===== src/rtl/logic_4b_arbiter_pkg.sv =====
// Shared opcode and FSM state definitions for the 4-bit logic arbiter and its
// bitwise unit.
package logic_4b_arbiter_pkg;

  localparam logic [2:0] OP_AND  = 3'b000;
  localparam logic [2:0] OP_OR   = 3'b001;
  localparam logic [2:0] OP_NAND = 3'b010;
  localparam logic [2:0] OP_NOR  = 3'b011;
  localparam logic [2:0] OP_XOR  = 3'b100;
  localparam logic [2:0] OP_XNOR = 3'b101;
  localparam logic [2:0] OP_NOT  = 3'b110;
  localparam logic [2:0] OP_PASS = 3'b111;

  typedef enum logic [1:0] {
    S_IDLE = 2'd0,
    S_EXEC = 2'd1,
    S_RESP = 2'd2
  } state_t;

endpackage


===== src/rtl/logic_4b_unit.sv =====
// Combinational 4-bit bitwise logic unit shared by all requesters.
// The y operand is ignored for NOT x and PASS x.
module logic_4b_unit
  import logic_4b_arbiter_pkg::*;
(
  input  logic [2:0] op_i,
  input  logic [3:0] x_i,
  input  logic [3:0] y_i,
  output logic [3:0] o_o
);

  always_comb begin
    o_o = x_i;
    case (op_i)
      OP_AND:  o_o = x_i & y_i;
      OP_OR:   o_o = x_i | y_i;
      OP_NAND: o_o = ~(x_i & y_i);
      OP_NOR:  o_o = ~(x_i | y_i);
      OP_XOR:  o_o = x_i ^ y_i;
      OP_XNOR: o_o = ~(x_i ^ y_i);
      OP_NOT:  o_o = ~x_i;
      OP_PASS: o_o = x_i;
      default: o_o = x_i;
    endcase
  end

endmodule


===== src/rtl/logic_4b_arbiter.sv =====
// Round-robin arbiter that shares one 4-bit logic unit between NUM_REQ
// requesters; one transaction at a time through IDLE -> EXEC -> RESP.
module logic_4b_arbiter
  import logic_4b_arbiter_pkg::*;
#(
  parameter int NUM_REQ = 4,
  parameter int ID_W    = 2
) (
  input  logic                 clk,
  input  logic                 rst_n,
  input  logic [NUM_REQ-1:0]   req_valid,
  output logic [NUM_REQ-1:0]   req_ready,
  input  logic [3*NUM_REQ-1:0] req_op,
  input  logic [4*NUM_REQ-1:0] req_x,
  input  logic [4*NUM_REQ-1:0] req_y,
  output logic                 rsp_valid,
  input  logic                 rsp_ready,
  output logic [ID_W-1:0]      rsp_id,
  output logic [3:0]           rsp_data,
  output logic                 busy
);

  state_t            state_q, state_d;
  logic [ID_W-1:0]   last_q;
  logic [ID_W-1:0]   id_q;
  logic [2:0]        op_q;
  logic [3:0]        x_q, y_q;
  logic [3:0]        rsp_data_q;
  logic [ID_W-1:0]   rsp_id_q;
  logic [ID_W-1:0]   win_id;
  logic              win_found;
  logic              accept;
  logic [3:0]        unit_o;

  // Priority search starts just after the last served requester and wraps.
  always_comb begin
    win_found = 1'b0;
    win_id    = last_q;
    for (int k = 1; k <= NUM_REQ; k++) begin
      if (!win_found && req_valid[(int'(last_q) + k) % NUM_REQ]) begin
        win_found = 1'b1;
        win_id    = ID_W'((int'(last_q) + k) % NUM_REQ);
      end
    end
  end

  assign accept = (state_q == S_IDLE) && win_found;

  always_ff @(posedge clk or negedge rst_n) begin
    if (!rst_n) begin
      state_q <= S_IDLE;
    end else begin
      state_q <= state_d;
    end
  end

  always_comb begin
    state_d = state_q;
    case (state_q)
      S_IDLE:  if (win_found) state_d = S_EXEC;
      S_EXEC:  state_d = S_RESP;
      S_RESP:  if (rsp_ready) state_d = S_IDLE;
      default: state_d = S_IDLE;
    endcase
  end

  always_comb begin
    req_ready = '0;
    if (accept) req_ready[win_id] = 1'b1;
    busy      = (state_q != S_IDLE);
    rsp_valid = (state_q == S_RESP);
  end

  // Operand latches carry no reset; they are only read after an accept.
  always_ff @(posedge clk) begin
    if (accept) begin
      id_q <= win_id;
      op_q <= req_op[3*win_id +: 3];
      x_q  <= req_x[4*win_id +: 4];
      y_q  <= req_y[4*win_id +: 4];
    end
  end

  logic_4b_unit u_unit (
    .op_i (op_q),
    .x_i  (x_q),
    .y_i  (y_q),
    .o_o  (unit_o)
  );

  always_ff @(posedge clk or negedge rst_n) begin
    if (!rst_n) begin
      rsp_data_q <= 4'b0000;
      rsp_id_q   <= '0;
      last_q     <= ID_W'(NUM_REQ - 1);
    end else begin
      if (state_q == S_EXEC) begin
        rsp_data_q <= unit_o;
        rsp_id_q   <= id_q;
      end
      if (state_q == S_RESP && rsp_ready) last_q <= rsp_id_q;
    end
  end

  assign rsp_data = rsp_data_q;
  assign rsp_id   = rsp_id_q;

endmodule


===== config.mk =====
export PLATFORM = asap7
export DESIGN_NAME = logic_4b_arbiter
export DESIGN_NICKNAME = d
export VERILOG_FILES = /design/src/rtl/logic_4b_arbiter_pkg.sv /design/src/rtl/logic_4b_unit.sv /design/src/rtl/logic_4b_arbiter.sv
export SDC_FILE = /design/constraint.sdc
export NUM_CORES = 1
export LEC_CHECK = 0
export ABC_AREA = 1
export BUFFER_PORTS_ARGS = -buffer_cell BUFx4_ASAP7_75t_R
export CAP_MARGIN = 15
export CORE_MARGIN = 1
export CORE_UTILIZATION = 38
export CORNER = TC
export DETAILED_ROUTE_END_ITERATION = 8
export PLACE_DENSITY_LB_ADDON = 0.1
export REMOVE_ABC_BUFFERS = 1
export SKIP_LAST_GASP = 1
export SLEW_MARGIN = 10
export SYNTH_ARGS = -nofsm -noshare
export SYNTH_HDL_FRONTEND = slang
export SYNTH_SLANG_ARGS = --single-unit
export TNS_END_PERCENT = 50

===== constraint.sdc =====
# times in ps, capacitances in fF
create_clock -name clk -period 340 [get_ports clk]
set_input_delay 0 -clock clk [delete_from_list [all_inputs] [get_ports clk]]
set_output_delay 0 -clock clk [all_outputs]
set_load 5 [all_outputs]

===== asap7_excerpts/config.mk =====
# From asap7/config.mk (excerpt)
# A value set with ?= is a default, which the design's own settings replace.
export DONT_USE_CELLS          = *x1p*_ASAP7* *xp*_ASAP7*
export DONT_USE_CELLS          += SDF* ICG*
export IO_PLACER_H             ?= M4
export IO_PLACER_V             ?= M5
export PLACE_DENSITY ?= 0.60
export MIN_ROUTING_LAYER       ?= M2
export MIN_CLK_ROUTING_LAYER   ?= M4
export MAX_ROUTING_LAYER       ?= M7

===== asap7_excerpts/tech.lef =====
# From asap7/lef/asap7_tech_1x_201209.lef (excerpt)
LAYER M1
  TYPE ROUTING ;
  DIRECTION VERTICAL ;
  PITCH 0.036 ;
  WIDTH 0.018 ;
END M1
LAYER M2
  TYPE ROUTING ;
  DIRECTION HORIZONTAL ;
  WIDTH 0.018 ;
  PITCH 0.045 0.036 ;
END M2
LAYER M3
  TYPE ROUTING ;
  DIRECTION VERTICAL ;
  PITCH 0.036 ;
  WIDTH 0.018 ;
END M3
LAYER M4
  TYPE ROUTING ;
  DIRECTION HORIZONTAL ;
  PITCH 0.048 ;
  WIDTH 0.024 ;
END M4
LAYER M5
  TYPE ROUTING ;
  DIRECTION VERTICAL ;
  PITCH 0.048 ;
  WIDTH 0.024 ;
END M5
LAYER M6
  TYPE ROUTING ;
  DIRECTION HORIZONTAL ;
  PITCH 0.064 ;
  WIDTH 0.032 ;
END M6
LAYER M7
  TYPE ROUTING ;
  DIRECTION VERTICAL ;
  PITCH 0.064 ;
  WIDTH 0.032 ;
  TYPE ROUTING ;
  DIRECTION VERTICAL ;
END M7
# From asap7/lef/asap7sc7p5t_28_R_1x_220121a.lef (excerpt)
SITE asap7sc7p5t
  CLASS CORE ;
  SIZE 0.054 BY 0.270 ;
END asap7sc7p5t

===== asap7_excerpts/setRC.tcl =====
# From asap7/setRC.tcl (excerpt)
# Resistance in kohm and capacitance in fF, per um of wire. Final timing uses extracted values instead.
set_layer_rc -layer M2 -resistance 4.62311E-02 -capacitance 1.84542E-01
set_layer_rc -layer M3 -resistance 3.63251E-02 -capacitance 1.53955E-01
set_layer_rc -layer M4 -resistance 2.03083E-02 -capacitance 1.89434E-01
set_layer_rc -layer M5 -resistance 1.93005E-02 -capacitance 1.71593E-01
set_layer_rc -layer M6 -resistance 1.18619E-02 -capacitance 1.76146E-01
set_layer_rc -layer M7 -resistance 1.25311E-02 -capacitance 1.47030E-01
set_wire_rc -signal -resistance 3.23151E-02 -capacitance 1.73323E-01
set_wire_rc -clock -resistance 5.13971E-02 -capacitance 1.44549E-01

===== asap7_excerpts/cells.lib =====
/* An excerpt, not the whole library; the values are those that the flow read. It holds, for a
   selection of cell families, the type with the most instances after synthesis of run 1. It also
   covers part of the worst setup path after layout of run 1. Delay tables are given for some arcs
   of that path. Where several tables fit an arc's edges, the slowest sets its delay; tables that
   set no delay on this path are left out. Units and nominal conditions, the same in each file, are
   given once. Everything else is left out. */
/* asap7/lib/NLDM/asap7sc7p5t_AO_RVT_TT_nldm_211120.lib.gz */
library (asap7sc7p5t_AO_RVT_TT_nldm_211120) {
  delay_model : table_lookup;
  capacitive_load_unit (1,ff);
  leakage_power_unit : "1pW";
  time_unit : "1ps";
  voltage_unit : "1V";
  nom_temperature : 25;
  nom_voltage : 0.7;
  operating_conditions (PVT_0P7V_25C) {
    process : 1;
    temperature : 25;
    voltage : 0.7;
  }
  cell (AOI21x1_ASAP7_75t_R) {
    area : 0.11664;
    leakage_power () {
      value : 126.959;
    }
    pin (Y) {
      direction : output;
      function : "(!A1 * !B) + (!A2 * !B)";
    }
    pin (A1) {
      direction : input;
      capacitance : 1.11252;
    }
    pin (A2) {
      direction : input;
      capacitance : 0.963289;
    }
    pin (B) {
      direction : input;
      capacitance : 1.13437;
    }
  }
}
/* asap7/lib/NLDM/asap7sc7p5t_INVBUF_RVT_TT_nldm_220122.lib.gz */
library (asap7sc7p5t_INVBUF_RVT_TT_nldm_211120) {
  lu_table_template (delay_template_7x7_x1) {
    variable_1 : input_net_transition;
    variable_2 : total_output_net_capacitance;
  }
  cell (BUFx6f_ASAP7_75t_R) {
    area : 0.1458;
    pin (Y) {
      direction : output;
      function : "A";
      timing () {
        related_pin : "A";
        timing_sense : positive_unate;
        timing_type : combinational;
        cell_fall (delay_template_7x7_x1) {
          index_1 ("5, 10, 20, 40, 80, 160, 320");
          index_2 ("2.88, 5.76, 11.52, 23.04, 46.08, 92.16, 184.32");
          values ( \
            "15.8558, 18.1043, 21.8641, 28.5753, 41.4033, 66.7055, 117.228", \
            "17.6858, 19.9362, 23.7036, 30.4251, 43.2495, 68.5685, 119.083", \
            "21.2604, 23.4789, 27.2467, 33.9522, 46.7578, 72.028, 122.543", \
            "27.2737, 29.6023, 33.501, 40.2615, 53.0502, 78.4474, 128.971", \
            "35.5785, 38.1133, 42.1747, 49.1103, 61.9839, 87.2891, 137.748", \
            "46.8189, 49.6562, 54.0969, 61.3466, 74.2953, 99.6163, 150.213", \
            "62.2754, 65.5446, 70.569, 78.3292, 91.6669, 116.761, 167" \
          );
        }
      }
    }
    pin (A) {
      direction : input;
      capacitance : 1.20287;
    }
  }
  cell (INVx1_ASAP7_75t_R) {
    area : 0.04374;
    leakage_power () {
      value : 51.1588;
    }
    pin (Y) {
      direction : output;
      function : "!A";
    }
    pin (A) {
      direction : input;
      capacitance : 0.619928;
    }
  }
}
/* asap7/lib/NLDM/asap7sc7p5t_SIMPLE_RVT_TT_nldm_211120.lib.gz */
library (asap7sc7p5t_SIMPLE_RVT_TT_nldm_211120) {
  lu_table_template (delay_template_7x7_x1) {
    variable_1 : input_net_transition;
    variable_2 : total_output_net_capacitance;
  }
  cell (AND2x6_ASAP7_75t_R) {
    area : 0.17496;
    pin (Y) {
      direction : output;
      function : "(A * B)";
      timing () {
        related_pin : "B";
        timing_sense : positive_unate;
        timing_type : combinational;
        cell_rise (delay_template_7x7_x1) {
          index_1 ("5, 10, 20, 40, 80, 160, 320");
          index_2 ("5.76, 11.52, 23.04, 46.08, 92.16, 184.32, 368.64");
          values ( \
            "23.9354, 28.7433, 37.1499, 52.8344, 83.56, 144.724, 266.878", \
            "25.445, 30.2553, 38.6582, 54.3507, 85.0752, 146.238, 268.391", \
            "28.7661, 33.5301, 41.9774, 57.6304, 88.4066, 149.513, 271.684", \
            "34.5252, 39.2729, 47.7716, 63.4697, 94.2151, 155.373, 277.528", \
            "42.4277, 47.2645, 55.7813, 71.6242, 102.405, 163.511, 285.674", \
            "53.1686, 58.2722, 66.809, 82.5836, 113.23, 174.697, 296.859", \
            "66.3631, 71.974, 80.8648, 96.621, 127.073, 188.339, 310.695" \
          );
        }
      }
    }
    pin (A) {
      direction : input;
      capacitance : 1.02307;
    }
    pin (B) {
      direction : input;
      capacitance : 0.986116;
    }
  }
  cell (NOR2x1_ASAP7_75t_R) {
    area : 0.08748;
    leakage_power () {
      value : 82.0628;
    }
    pin (Y) {
      direction : output;
      function : "(!A * !B)";
    }
    pin (A) {
      direction : input;
      capacitance : 1.00136;
    }
    pin (B) {
      direction : input;
      capacitance : 1.01718;
    }
  }
  cell (XOR2x2_ASAP7_75t_R) {
    area : 0.16038;
    pin (Y) {
      direction : output;
      function : "(A * !B) + (!A * B)";
      timing () {
        related_pin : "B";
        timing_sense : positive_unate;
        timing_type : combinational;
        when : "!A";
        cell_fall (delay_template_7x7_x1) {
          index_1 ("5, 10, 20, 40, 80, 160, 320");
          index_2 ("1.44, 2.88, 5.76, 11.52, 23.04, 46.08, 92.16");
          values ( \
            "26.3163, 29.9413, 35.8471, 46.0976, 65.2589, 102.847, 177.77", \
            "27.651, 31.2675, 37.1848, 47.4353, 66.589, 104.188, 179.11", \
            "30.3008, 33.9203, 39.8273, 50.0869, 69.2423, 106.842, 181.77", \
            "35.2004, 38.8317, 44.7506, 55.0237, 74.188, 111.751, 186.679", \
            "42.8682, 46.6986, 52.813, 63.2617, 82.516, 120.114, 195.041", \
            "54.2925, 58.3857, 64.789, 75.5366, 94.9384, 132.657, 207.524", \
            "70.1534, 74.7262, 81.6988, 92.8974, 112.552, 150.291, 225.404" \
          );
        }
      }
    }
    pin (A) {
      direction : input;
      capacitance : 0.920837;
    }
    pin (B) {
      direction : input;
      capacitance : 0.972031;
    }
  }
}

# == After elaboration in Yosys (flattened, before gate mapping) ==
# Cells that the tools add are included.
# Widths: inputs -> output; s select.
# op_classes
mul,1
n_addsub,4
n_shift,3
n_mux,27
bitwise,11
n_lt_le_gt_ge,6
n_reduce_logical,17
eq_ne,11
# op_table
cell,count
$pmux 4 s8,1
$shiftx 16x5->4,2
$lt 3x4->1 const B,4
$not 4->4,4
$mux 1,13
$eq 3x3->1 const B,4
$mux 2,6
$shiftx 12x5->3,1
$bmux 1 s2,4
$reduce_or 2->1,4
$eq 3x2->1 const B,2
$logic_and 1x1->1,6
$pmux 2 s3,1
$add 2x1->2 const B,2
$add 2x2->2 const B,2
$and 1x1->1 const A,4
$and 4x4->4,1
$mul 2x2->4 const A,1
$mux 4,1
$or 4x4->4,1
$xor 4x4->4,1
$eq 3x1->1 const B,1
$logic_not 1->1,3
$logic_not 3->1,1
other kinds (10),10
# word_totals
output_inout_bits,12
register_bits,23
elab_cells,88

# == Depth between registers and ports, before layout ==
# Gate-level depths: netlist of run 1.
# logic_depth
depth_word,21
mapped_depth,12
mapped_depth_nobuf,10

# == Modules after synthesis ==
# From an unflattened synthesis of run 1, not the netlist that was laid out.
# hier_totals
hier_cells,346
hier_area_um2,38.608
# by_module_without_submodules
module,instances,area_each_um2,cells_each,seq_area_each_um2
logic_4b_arbiter,1,28.970,263,7.582
logic_4b_unit,1,9.637,83,0.000

# == Worst setup path before layout of run 1 ==
# OpenSTA, ideal clock, no wires.
# synth_path
path_kind,reg-to-reg
from,register last_q[0]
to,register op_q[0]
setup_slack_ps,7.7
required_ps,319.3
path_stages_with_launch,11
t_arrival_ps,311.6
n_path_buf,2
path_cell_list,DFFASRHQNx1 > BUFx6f > NAND2x1 > NAND2x1 > NAND2x2 > OAI21x1 > OAI21x1 > BUFx2 > AND3x1 > OAI21x1 > AOI21x1
# synth_between
elab_chain_cells,16
# synth_lines
item,line,rtl
from (decl),logic_4b_arbiter.sv:24,logic [ID_W-1:0] last_q;
from (signal assigned),logic_4b_arbiter.sv:95,last_q <= ID_W'(NUM_REQ - 1);
from (signal assigned),logic_4b_arbiter.sv:101,if (state_q == S_RESP && rsp_ready) last_q <= rsp_id_q;
$add 2x1->2,"logic_4b_arbiter.sv:40, logic_4b_arbiter.sv:42",
$bmux 1 s2,logic_4b_arbiter.sv:40,if (!win_found && req_valid[(int'(last_q) + k) % NUM_REQ]) begin
$mux 1 (not written as such) (2 in a row),logic_4b_arbiter.sv:40,
$mux 1,logic_4b_arbiter.sv:40,
$logic_not 1->1,logic_4b_arbiter.sv:40,
$logic_and 1x1->1,logic_4b_arbiter.sv:40,
$mux 1,logic_4b_arbiter.sv:40,
$logic_not 1->1,logic_4b_arbiter.sv:40,
$logic_and 1x1->1,logic_4b_arbiter.sv:40,
$mux 1,logic_4b_arbiter.sv:40,
$logic_not 1->1,logic_4b_arbiter.sv:40,
$logic_and 1x1->1,logic_4b_arbiter.sv:40,
$mux 2,logic_4b_arbiter.sv:40,
$mul 2x2->4,logic_4b_arbiter.sv:78,op_q <= req_op[3*win_id +: 3];
$shiftx 12x5->3,logic_4b_arbiter.sv:78,
to (signal assigned),logic_4b_arbiter.sv:78,
to (decl),logic_4b_arbiter.sv:26,logic [2:0] op_q;
# Several ways; a longest one is shown, not always the timed one. The select of a mux whose other input is x is not followed.
# A chain may end at the register's enable or synchronous reset.

# == Final worst setup path of run 1 ==
# layout_path
from,register last_q[0]
to,output req_ready[3]
# layout_between
elab_chain_cells,19
# layout_lines
item,line,rtl
$add 2x1->2,"logic_4b_arbiter.sv:40, logic_4b_arbiter.sv:42",
$bmux 1 s2,logic_4b_arbiter.sv:40,
$mux 1 (not written as such) (2 in a row),logic_4b_arbiter.sv:40,
$mux 1,logic_4b_arbiter.sv:40,
$logic_not 1->1,logic_4b_arbiter.sv:40,
$logic_and 1x1->1,logic_4b_arbiter.sv:40,
$mux 1,logic_4b_arbiter.sv:40,
$logic_not 1->1,logic_4b_arbiter.sv:40,
[... 2 more ...],-,
$logic_not 1->1,logic_4b_arbiter.sv:40,
$logic_and 1x1->1,logic_4b_arbiter.sv:40,
$mux 2,logic_4b_arbiter.sv:40,
$lt 2x3->1 (not written as such) / $ge 2x1->1 (equally long branches),logic_4b_arbiter.sv:69,if (accept) req_ready[win_id] = 1'b1;
$logic_and 1x1->1 (not written as such),logic_4b_arbiter.sv:69,
$mux 1 (not written as such),logic_4b_arbiter.sv:69,
$demux 1 s2,logic_4b_arbiter.sv:69,
$mux 4 (*),logic_4b_arbiter.sv:69,
to (decl),logic_4b_arbiter.sv:12,"output logic [NUM_REQ-1:0] req_ready,"
# Every way passes the cells marked *; elsewhere a longest branch is shown, timed or not. The select of a mux whose other input is x is not followed.

# == The excerpt's cells in the synthesized netlist of run 1 ==
# synth_cells_by_type
lib_cell,count,area_um2
INVx1,57,2.493
AOI21x1,51,5.949
NOR2x1,33,2.887
BUFx6f,2,0.292
XOR2x2,1,0.160
other types (25),162,21.622
total,306,33.403

# == Cell delays on the worst setup path of the routed design of run 1 ==
# Loads are pin plus wire capacitance. Wire resistance can move a delay away from a plain table lookup.
# layout_path_start
path_kind,reg-to-output
launch_clock_arrival_ps,48.5
# layout_arcs
lib_cell,arc,edge_in_out,input_wire_delay_ps,input_transition_ps,fanout,load_cap_fF,cell_delay_ps
DFFASRHQNx1,CLK->QN,rise->fall,0.0,40.1,1,1.28,67.6
BUFx6f,A->Y,fall->fall,0.1,26.2,8,11.36,27.9
XOR2x2,B->Y,fall->fall,2.4,20.7,4,4.04,36.4
BUFx6f,A->Y,fall->fall,0.2,21.4,1,1.93,20.9
NAND2x2,A->Y,fall->rise,0.2,7.0,2,2.99,14.1
OAI21x1,B->Y,rise->fall,0.4,19.8,3,3.61,21.2
OAI21x1,A2->Y,fall->rise,0.5,29.5,2,2.06,21.7
AND2x6,B->Y,rise->rise,0.2,27.9,5,6.38,31.4
NOR2x2,A->Y,rise->fall,0.5,16.8,2,1.81,13.2
AND2x4,B->Y,fall->fall,0.2,17.0,1,1.41,20.9
BUFx6f,A->Y,fall->fall,0.2,7.3,1,5.11,18.1
# layout_path_end
t_arrival_ps,347.4
required_ps,340.0
setup_slack_ps,-7.4

==> reports/qor.yml, run 1 <==
status: "complete, but fails checks"
violations: "negative setup slack"
cts_tree: "built"
drive_gt1_share_pct: 42.06
rrSetupSlack_ps: -2
grt_overflow: 0
drc: 0
yosys_register_bits: 23
end_kind: "primary output"
clkPwrFrac_pct: 3.3
yosys_most_used_dff: "DFFHQNx1"
rows: 34
cpMostUsedCell: "BUFx6f"
startpoint: "last_q[0]"
clock_tree.root_cell: "BUFx2"
setup_ws_ps: -7.422
syn_inst: 306
start_util_pct: 38.95
port_buffers: 62
cp_num_buf_inv: 3
r2r-end: "y_q[0]"
grt_pass1_wl_um: 1266
nets: 499
critical_path_depth: 10
numClockSinks: 23
comb_power_share_pct: 79.6
relSlewSlack_pct: 78.22
dp_hpwl_um: 541.8
yosysMostFrequentCell: "INVx1"
grt_max_degree: 22
vdd_ir_drop_max_mv: 7.803
die_y_um: 11.38
viasPerCell: 5.633
crit_type: "flip-flop to primary output"
synth_cell_types: 30
worstMarginPinSlew_ps: 69.69
setup-violations-final: 7
hold_start: "rsp_ready"
wl_per_cell_um: 1.450
ff2ff_path_depth: 11
place_ws_ps: 7.540
whs_path_depth: 5
drt-initial-drc-count: 42
p_per_area_nw_per_um2: 23370
fin_skew_ps: 3.807
p_int_mw: 0.5626
synth_top_area_share_pct: 17.81
die_w_um: 11.38
cellLeakagePower_nw: 40.37
p_switching_mw: 0.5791
core_area_um2: 85.76
slowest_stage: "DFFASRHQNx1"
slew_violations: 0
fillers: 476
avgSynthCellArea_um2: 0.1092
rsz0062_at_grt: "true"
yosys_warnings: 1
final_core_util_pct: 56.97
cp_slowest_stage_delay_ps: 68
critPathMaxFanout: 8
n_antenna_cell: 0
switching_share_pct: 50.72
hold_viol: 0
worstPathCellList: "BUFx6f -> XOR2x2 -> BUFx6f -> NAND2x2 -> OAI21x1 -> OAI21x1 -> AND2x6 -> NOR2x2 -> AND2x4 -> BUFx6f"
p_seq_share_pct: 17.1
grt_pass1_vias: 2924
fmax_mhz: 2878
cp-start-kind: "flip-flop"
async_flop_share_pct: 43.48
hold_path_end: "state_q[1]"
dieArea_um2: 129.4
power_mw: 1.142
hp-class: "input port to flip-flop"
num_vias: 2901
fin_crit_ps: 347.4
grt_use_total_pct: 7.519
firstDrtPassIters: 3
htreeDepth: 1
clkTransAtPathRegs_ps: 40
final_area_um2: 48.86
yosysTopAreaCell: "AOI21x1"
syn_area_um2: 33.40
clk_latency_ps: 49
clockBufferDepth: 2
routabilityCongestion: 0.5805
r2r_start: "last_q[0]"
multiInputGateArea_um2: 22.41
regArea_um2: 7.582
required_ps: 340
synth_commonest_cells: "INVx1 (57), AOI21x1 (51), NOR2x1 (33), NAND2x1 (25), AND3x1 (23)"
io_pins: 63
syn_to_final_growth_pct: 46.27
tns_ps: -26.31
min_period_over_period_pct: 102.2
wl_um: 747
antenna_left: 0
cp_data_arrival_time_ps: 347
seq_area_frac_synth_pct: 22.70
crit_family: "simple AND/OR/NAND/NOR gates"
numCtsBuffers: 3
max_cap_viol_count: 0
synth.area.top_cells: "AOI21x1 (18%), DFFHQNx1 (11%), DFFASRHQNx1 (11%), NOR2x1 (8.6%), INVx1 (7.5%)"
placedInstanceArea_um2: 41.87
==> area by class of cell <==
class | count | area share [%]
clock buffers | 4 | 0.5968
flip-flops and latches | 23 | 15.52
multi-input cells | 210 | 45.87
tie cells | 10 | 0.8953
inverters | 58 | 5.491
repair buffers | 142 | 27.57
well taps | 68 | 4.058
==> placed cells by master, fill, tap and decap left out, types with 12 or more instances in the layout <==
cell type  Yosys  routed
AND2x2        18      17
AND3x1        23      23
AO21x1        12      12
AOI21x1       51      51
BUFx2          6      54
BUFx3          4      18
BUFx4          0      60
BUFx6f         2      12
DFFHQNx1      13      13
INVx1         57      53
NAND2x1       25      21
NOR2x1        33      30
OAI21x1       18      18
==> worst reg2reg max path, stage by stage, from the launching register on <==
cell	delay, ps
DFFASRHQNx1	68
BUFx6f	28
XOR2x2	39
BUFx6f	21
NAND2x2	14
OAI21x1	22
OAI21x1	22
BUFx3	25
BUFx6f	28
AND3x1	37
OAI21x1	13
AOI21x1	14
==> what timing repair did <==
action | 4_1_cts | 5_1_grt
cloned | 1 | 0
hold buffers | 50 | 0
setup endpoints to repair | 4 | 15
pin swaps | 16 | 14
endpoints found under the hold margin | 24 | 0
setup buffers | 19 | 2
resized for setup | 27 | 7
==> flip-flops by register name (all words and copies together), names as in the netlist <==
register and count:
state_q 2, rsp_data 4, x_q 4, rsp_id 2, op_q 3, id_q 2
last_q 2, y_q 4
==> metrics by stage <==
stage | std cells | hold slack (ps)
2_1_floorplan | 301 | -26.67
3_3_place_gp | 440 | 4.168
3_5_place_dp | 440 | 4.280
4_1_cts | 514 | 4.281
5_1_grt | 515 | 5.932
6_report | 515 | 4.701
==> power by group through the flow <==
stage	combinational [mW]	sequential [mW]	clock, mW
2_1_floorplan	0.658	0.201	0
3_3_place_gp	0.793	0.199	0
3_5_place_dp	0.797	0.199	0
4_1_cts	0.908	0.195	0.0382
5_1_grt	0.957	0.198	0.0399
6_report	0.909	0.195	0.0372
==> logic make-up (layout without fill, tap and decap cells) <==
family | after synthesis | after routing | share of synthesized area [%]
DFF | 23 | 23 | 22.70
xor gates and xnor gates | 1 | 1 | 0.4801
buffers and inverters | 72 | 204 | 11.57
AOI/OAI and AO/OA | 98 | 98 | 34.22
other | 1 | 10 | 0.1309
and+or+nand+nor | 111 | 111 | 30.90
==> routing by layer <==
metal / wire length (um) / vias to the layer above / part of all wire, % / track usage (%)
M1: - / 1262 / - / -
M2: 315 / 1499 / 42 / 17.75
M3: 352 / 111 / 47 / 14.75
M4: 55 / 29 / 7.4 / 2.236
M5: 24 / 0 / 3.2 / 1.788
M6: 0 / 0 / 0 / 0
M7: 0 / - / 0 / 0
==> worst max path at each step <==
stage,to,slack [ps]
finish,req_ready[3],-7
global route,req_ready[3],-20
CTS,req_ready[2],-6
detailed placement,x_q[3],8
global placement,x_q[3],12
floorplan,req_ready[3],-140
(Power assumes the default switching activity.)
==> inputs of run 2 (changes only) <==
--- a/config.mk
+++ b/config.mk
@@ -7,10 +7,10 @@
 export LEC_CHECK = 0
 export ABC_AREA = 1
 export BUFFER_PORTS_ARGS = -buffer_cell BUFx4_ASAP7_75t_R
-export CAP_MARGIN = 15
 export CORE_MARGIN = 1
 export CORE_UTILIZATION = 38
 export CORNER = TC
+export CTS_BUF_LIST = BUFx4_ASAP7_75t_R BUFx8_ASAP7_75t_R
 export DETAILED_ROUTE_END_ITERATION = 8
 export PLACE_DENSITY_LB_ADDON = 0.1
 export REMOVE_ABC_BUFFERS = 1
==> run 2 against run 1 <==
Against the previous run: the run still ends with negative setup slack unresolved; utilization up 0.085 points; non-clock buffer count down 1; power up 0.73%; sequential share of layout area about the same; largest power group unchanged; via count down 0.48%; wire length down 2.0%; setup slack better by 0.82 ps; die area unchanged.
==> reports/qor.yml, run 2 (synthesized netlist as in run 1, its figures left out) <==
status: "complete, but fails checks"
violations: "negative setup slack"
antenna_left: 0
grt_pass1_vias: 2925
layout_common_cells: "BUFx4 (63), INVx1 (53), AOI21x1 (51)"
numClockSinks: 23
clockBufferDepth: 2
end_kind: "primary output"
nets: 498
routabilityCongestion: 0.5805
grt_overflow: 0
hold_viol: 0
clock_tree.root_cell: "BUFx4"
min_period_over_period_pct: 101.9
fmax_mhz: 2885
die_y_um: 11.38
comb_power_share_pct: 78.9
start_util_pct: 38.95
grt_max_degree: 22
whs_path_depth: 5
numCtsBuffers: 3
max_cap_viol_count: 0
cts_tree: "built"
grt_use_total_pct: 7.361
ff2ff_path_depth: 11
worstMarginPinSlew_ps: 68.72
switching_share_pct: 50.26
htreeDepth: 1
port_buffers: 62
cp_data_arrival_time_ps: 347
num_vias: 2887
r2r_start: "last_q[0]"
vdd_ir_drop_max_mv: 7.666
hold_start: "rsp_ready"
place_ws_ps: 7.540
syn_to_final_growth_pct: 46.49
fin_skew_ps: 2.540
io_pins: 63
setup_ws_ps: -6.599
wl_per_cell_um: 1.424
mostFrequentLayoutCell: "BUFx4"
slew_violations: 0
critPathMaxFanout: 8
p_int_mw: 0.5720
viasPerCell: 5.617
hold_path_end: "state_q[1]"
cellLeakagePower_nw: 40.41
placedInstanceArea_um2: 41.87
p_per_area_nw_per_um2: 23500
die_w_um: 11.38
n_antenna_cell: 0
rrSetupSlack_ps: 6
cp-start-kind: "flip-flop"
rsz0062_at_grt: "true"
grt_pass1_wl_um: 1253
final_area_um2: 48.93
crit_type: "flip-flop to primary output"
power_mw: 1.150
core_area_um2: 85.76
wl_um: 732
hp-class: "input port to flip-flop"
drc: 0
required_ps: 340
setup-violations-final: 4
clkTransAtPathRegs_ps: 26
fillers: 475
clk_latency_ps: 54
rows: 34
relSlewSlack_pct: 78.52
dieArea_um2: 129.4
dp_hpwl_um: 541.8
firstDrtPassIters: 3
fin_crit_ps: 346.6
drt-initial-drc-count: 34
drive_gt1_share_pct: 42.15
clkPwrFrac_pct: 4.1
r2r-end: "y_q[0]"
p_switching_mw: 0.5780
p_seq_share_pct: 17.0
==> run 2: repair_timing <==
| item | in CTS | in global routing |
|---|---|---|
| pin swaps | 16 | 2 |
| resized for setup | 29 | 4 |
| setup endpoints to repair | 4 | 15 |
| setup buffers | 19 | 0 |
| cloned | 1 | 0 |
| hold endpoints to repair | 24 | 0 |
| hold buffers | 50 | 0 |
==> run 2: area by class of cell <==
class	count	area, um^2	area share, %
Sequential cell	23	7.582	15.49
Multi-Input combinational cell	210	22.47	45.92
Timing Repair Buffer	141	13.37	27.32
Tap cell	68	1.983	4.052
Tie cell	10	0.4374	0.8939
Clock buffer	4	0.4082	0.8343
Inverter	58	2.683	5.483
==> run 2: metal layers <==
layer	vias up	track usage, %	wire length (um)
M4	28	2.268	50
M6	0	0	0
M3	103	14.63	345
M1	1260	-	-
M2	1496	17.32	313
M5	0	1.490	23
M7	-	0	0
==> run 2: power by group through the flow <==
stage	registers (mW)	clock network, mW	logic, mW
global route	0.199	0.0493	0.954
detailed placement	0.199	0	0.797
floorplan	0.201	0	0.658
CTS	0.196	0.0474	0.908
finish	0.196	0.0472	0.907
global placement	0.199	0	0.793
==> run 2: worst max-delay path by stage <==
stage / start / endpoint / slack, ps / depth (start not counted)
global placement: last_q[0] / x_q[3] / 12 / 11
CTS: last_q[0] / req_ready[2] / -5 / 12
floorplan: last_q[0] / req_ready[3] / -140 / 9
global route: last_q[0] / req_ready[2] / -19 / 12
finish: last_q[0] / req_ready[3] / -7 / 10
detailed placement: last_q[0] / x_q[3] / 8 / 11
==> run 2: metrics by stage <==
stage,hold WS [ps],utilization [%],TNS (ps),std cells
5_1_grt,7.935,57.06,-109.7,514
2_1_floorplan,-26.67,-,-2263,301
3_3_place_gp,4.168,48.83,0,440
6_report,4.968,57.06,-17.97,514
3_5_place_dp,4.280,48.83,0,440
4_1_cts,5.764,56.82,-15.89,514
==> run 2: worst max-delay path: stages, from the launching register on <==
cell and delay (ps):
DFFASRHQNx1 63, BUFx6f 28, XOR2x2 36, BUFx6f 21
NAND2x2 13, OAI21x1 22, OAI21x1 22, AND2x6 31
NOR2x2 13, AND2x4 21, BUFx6f 18
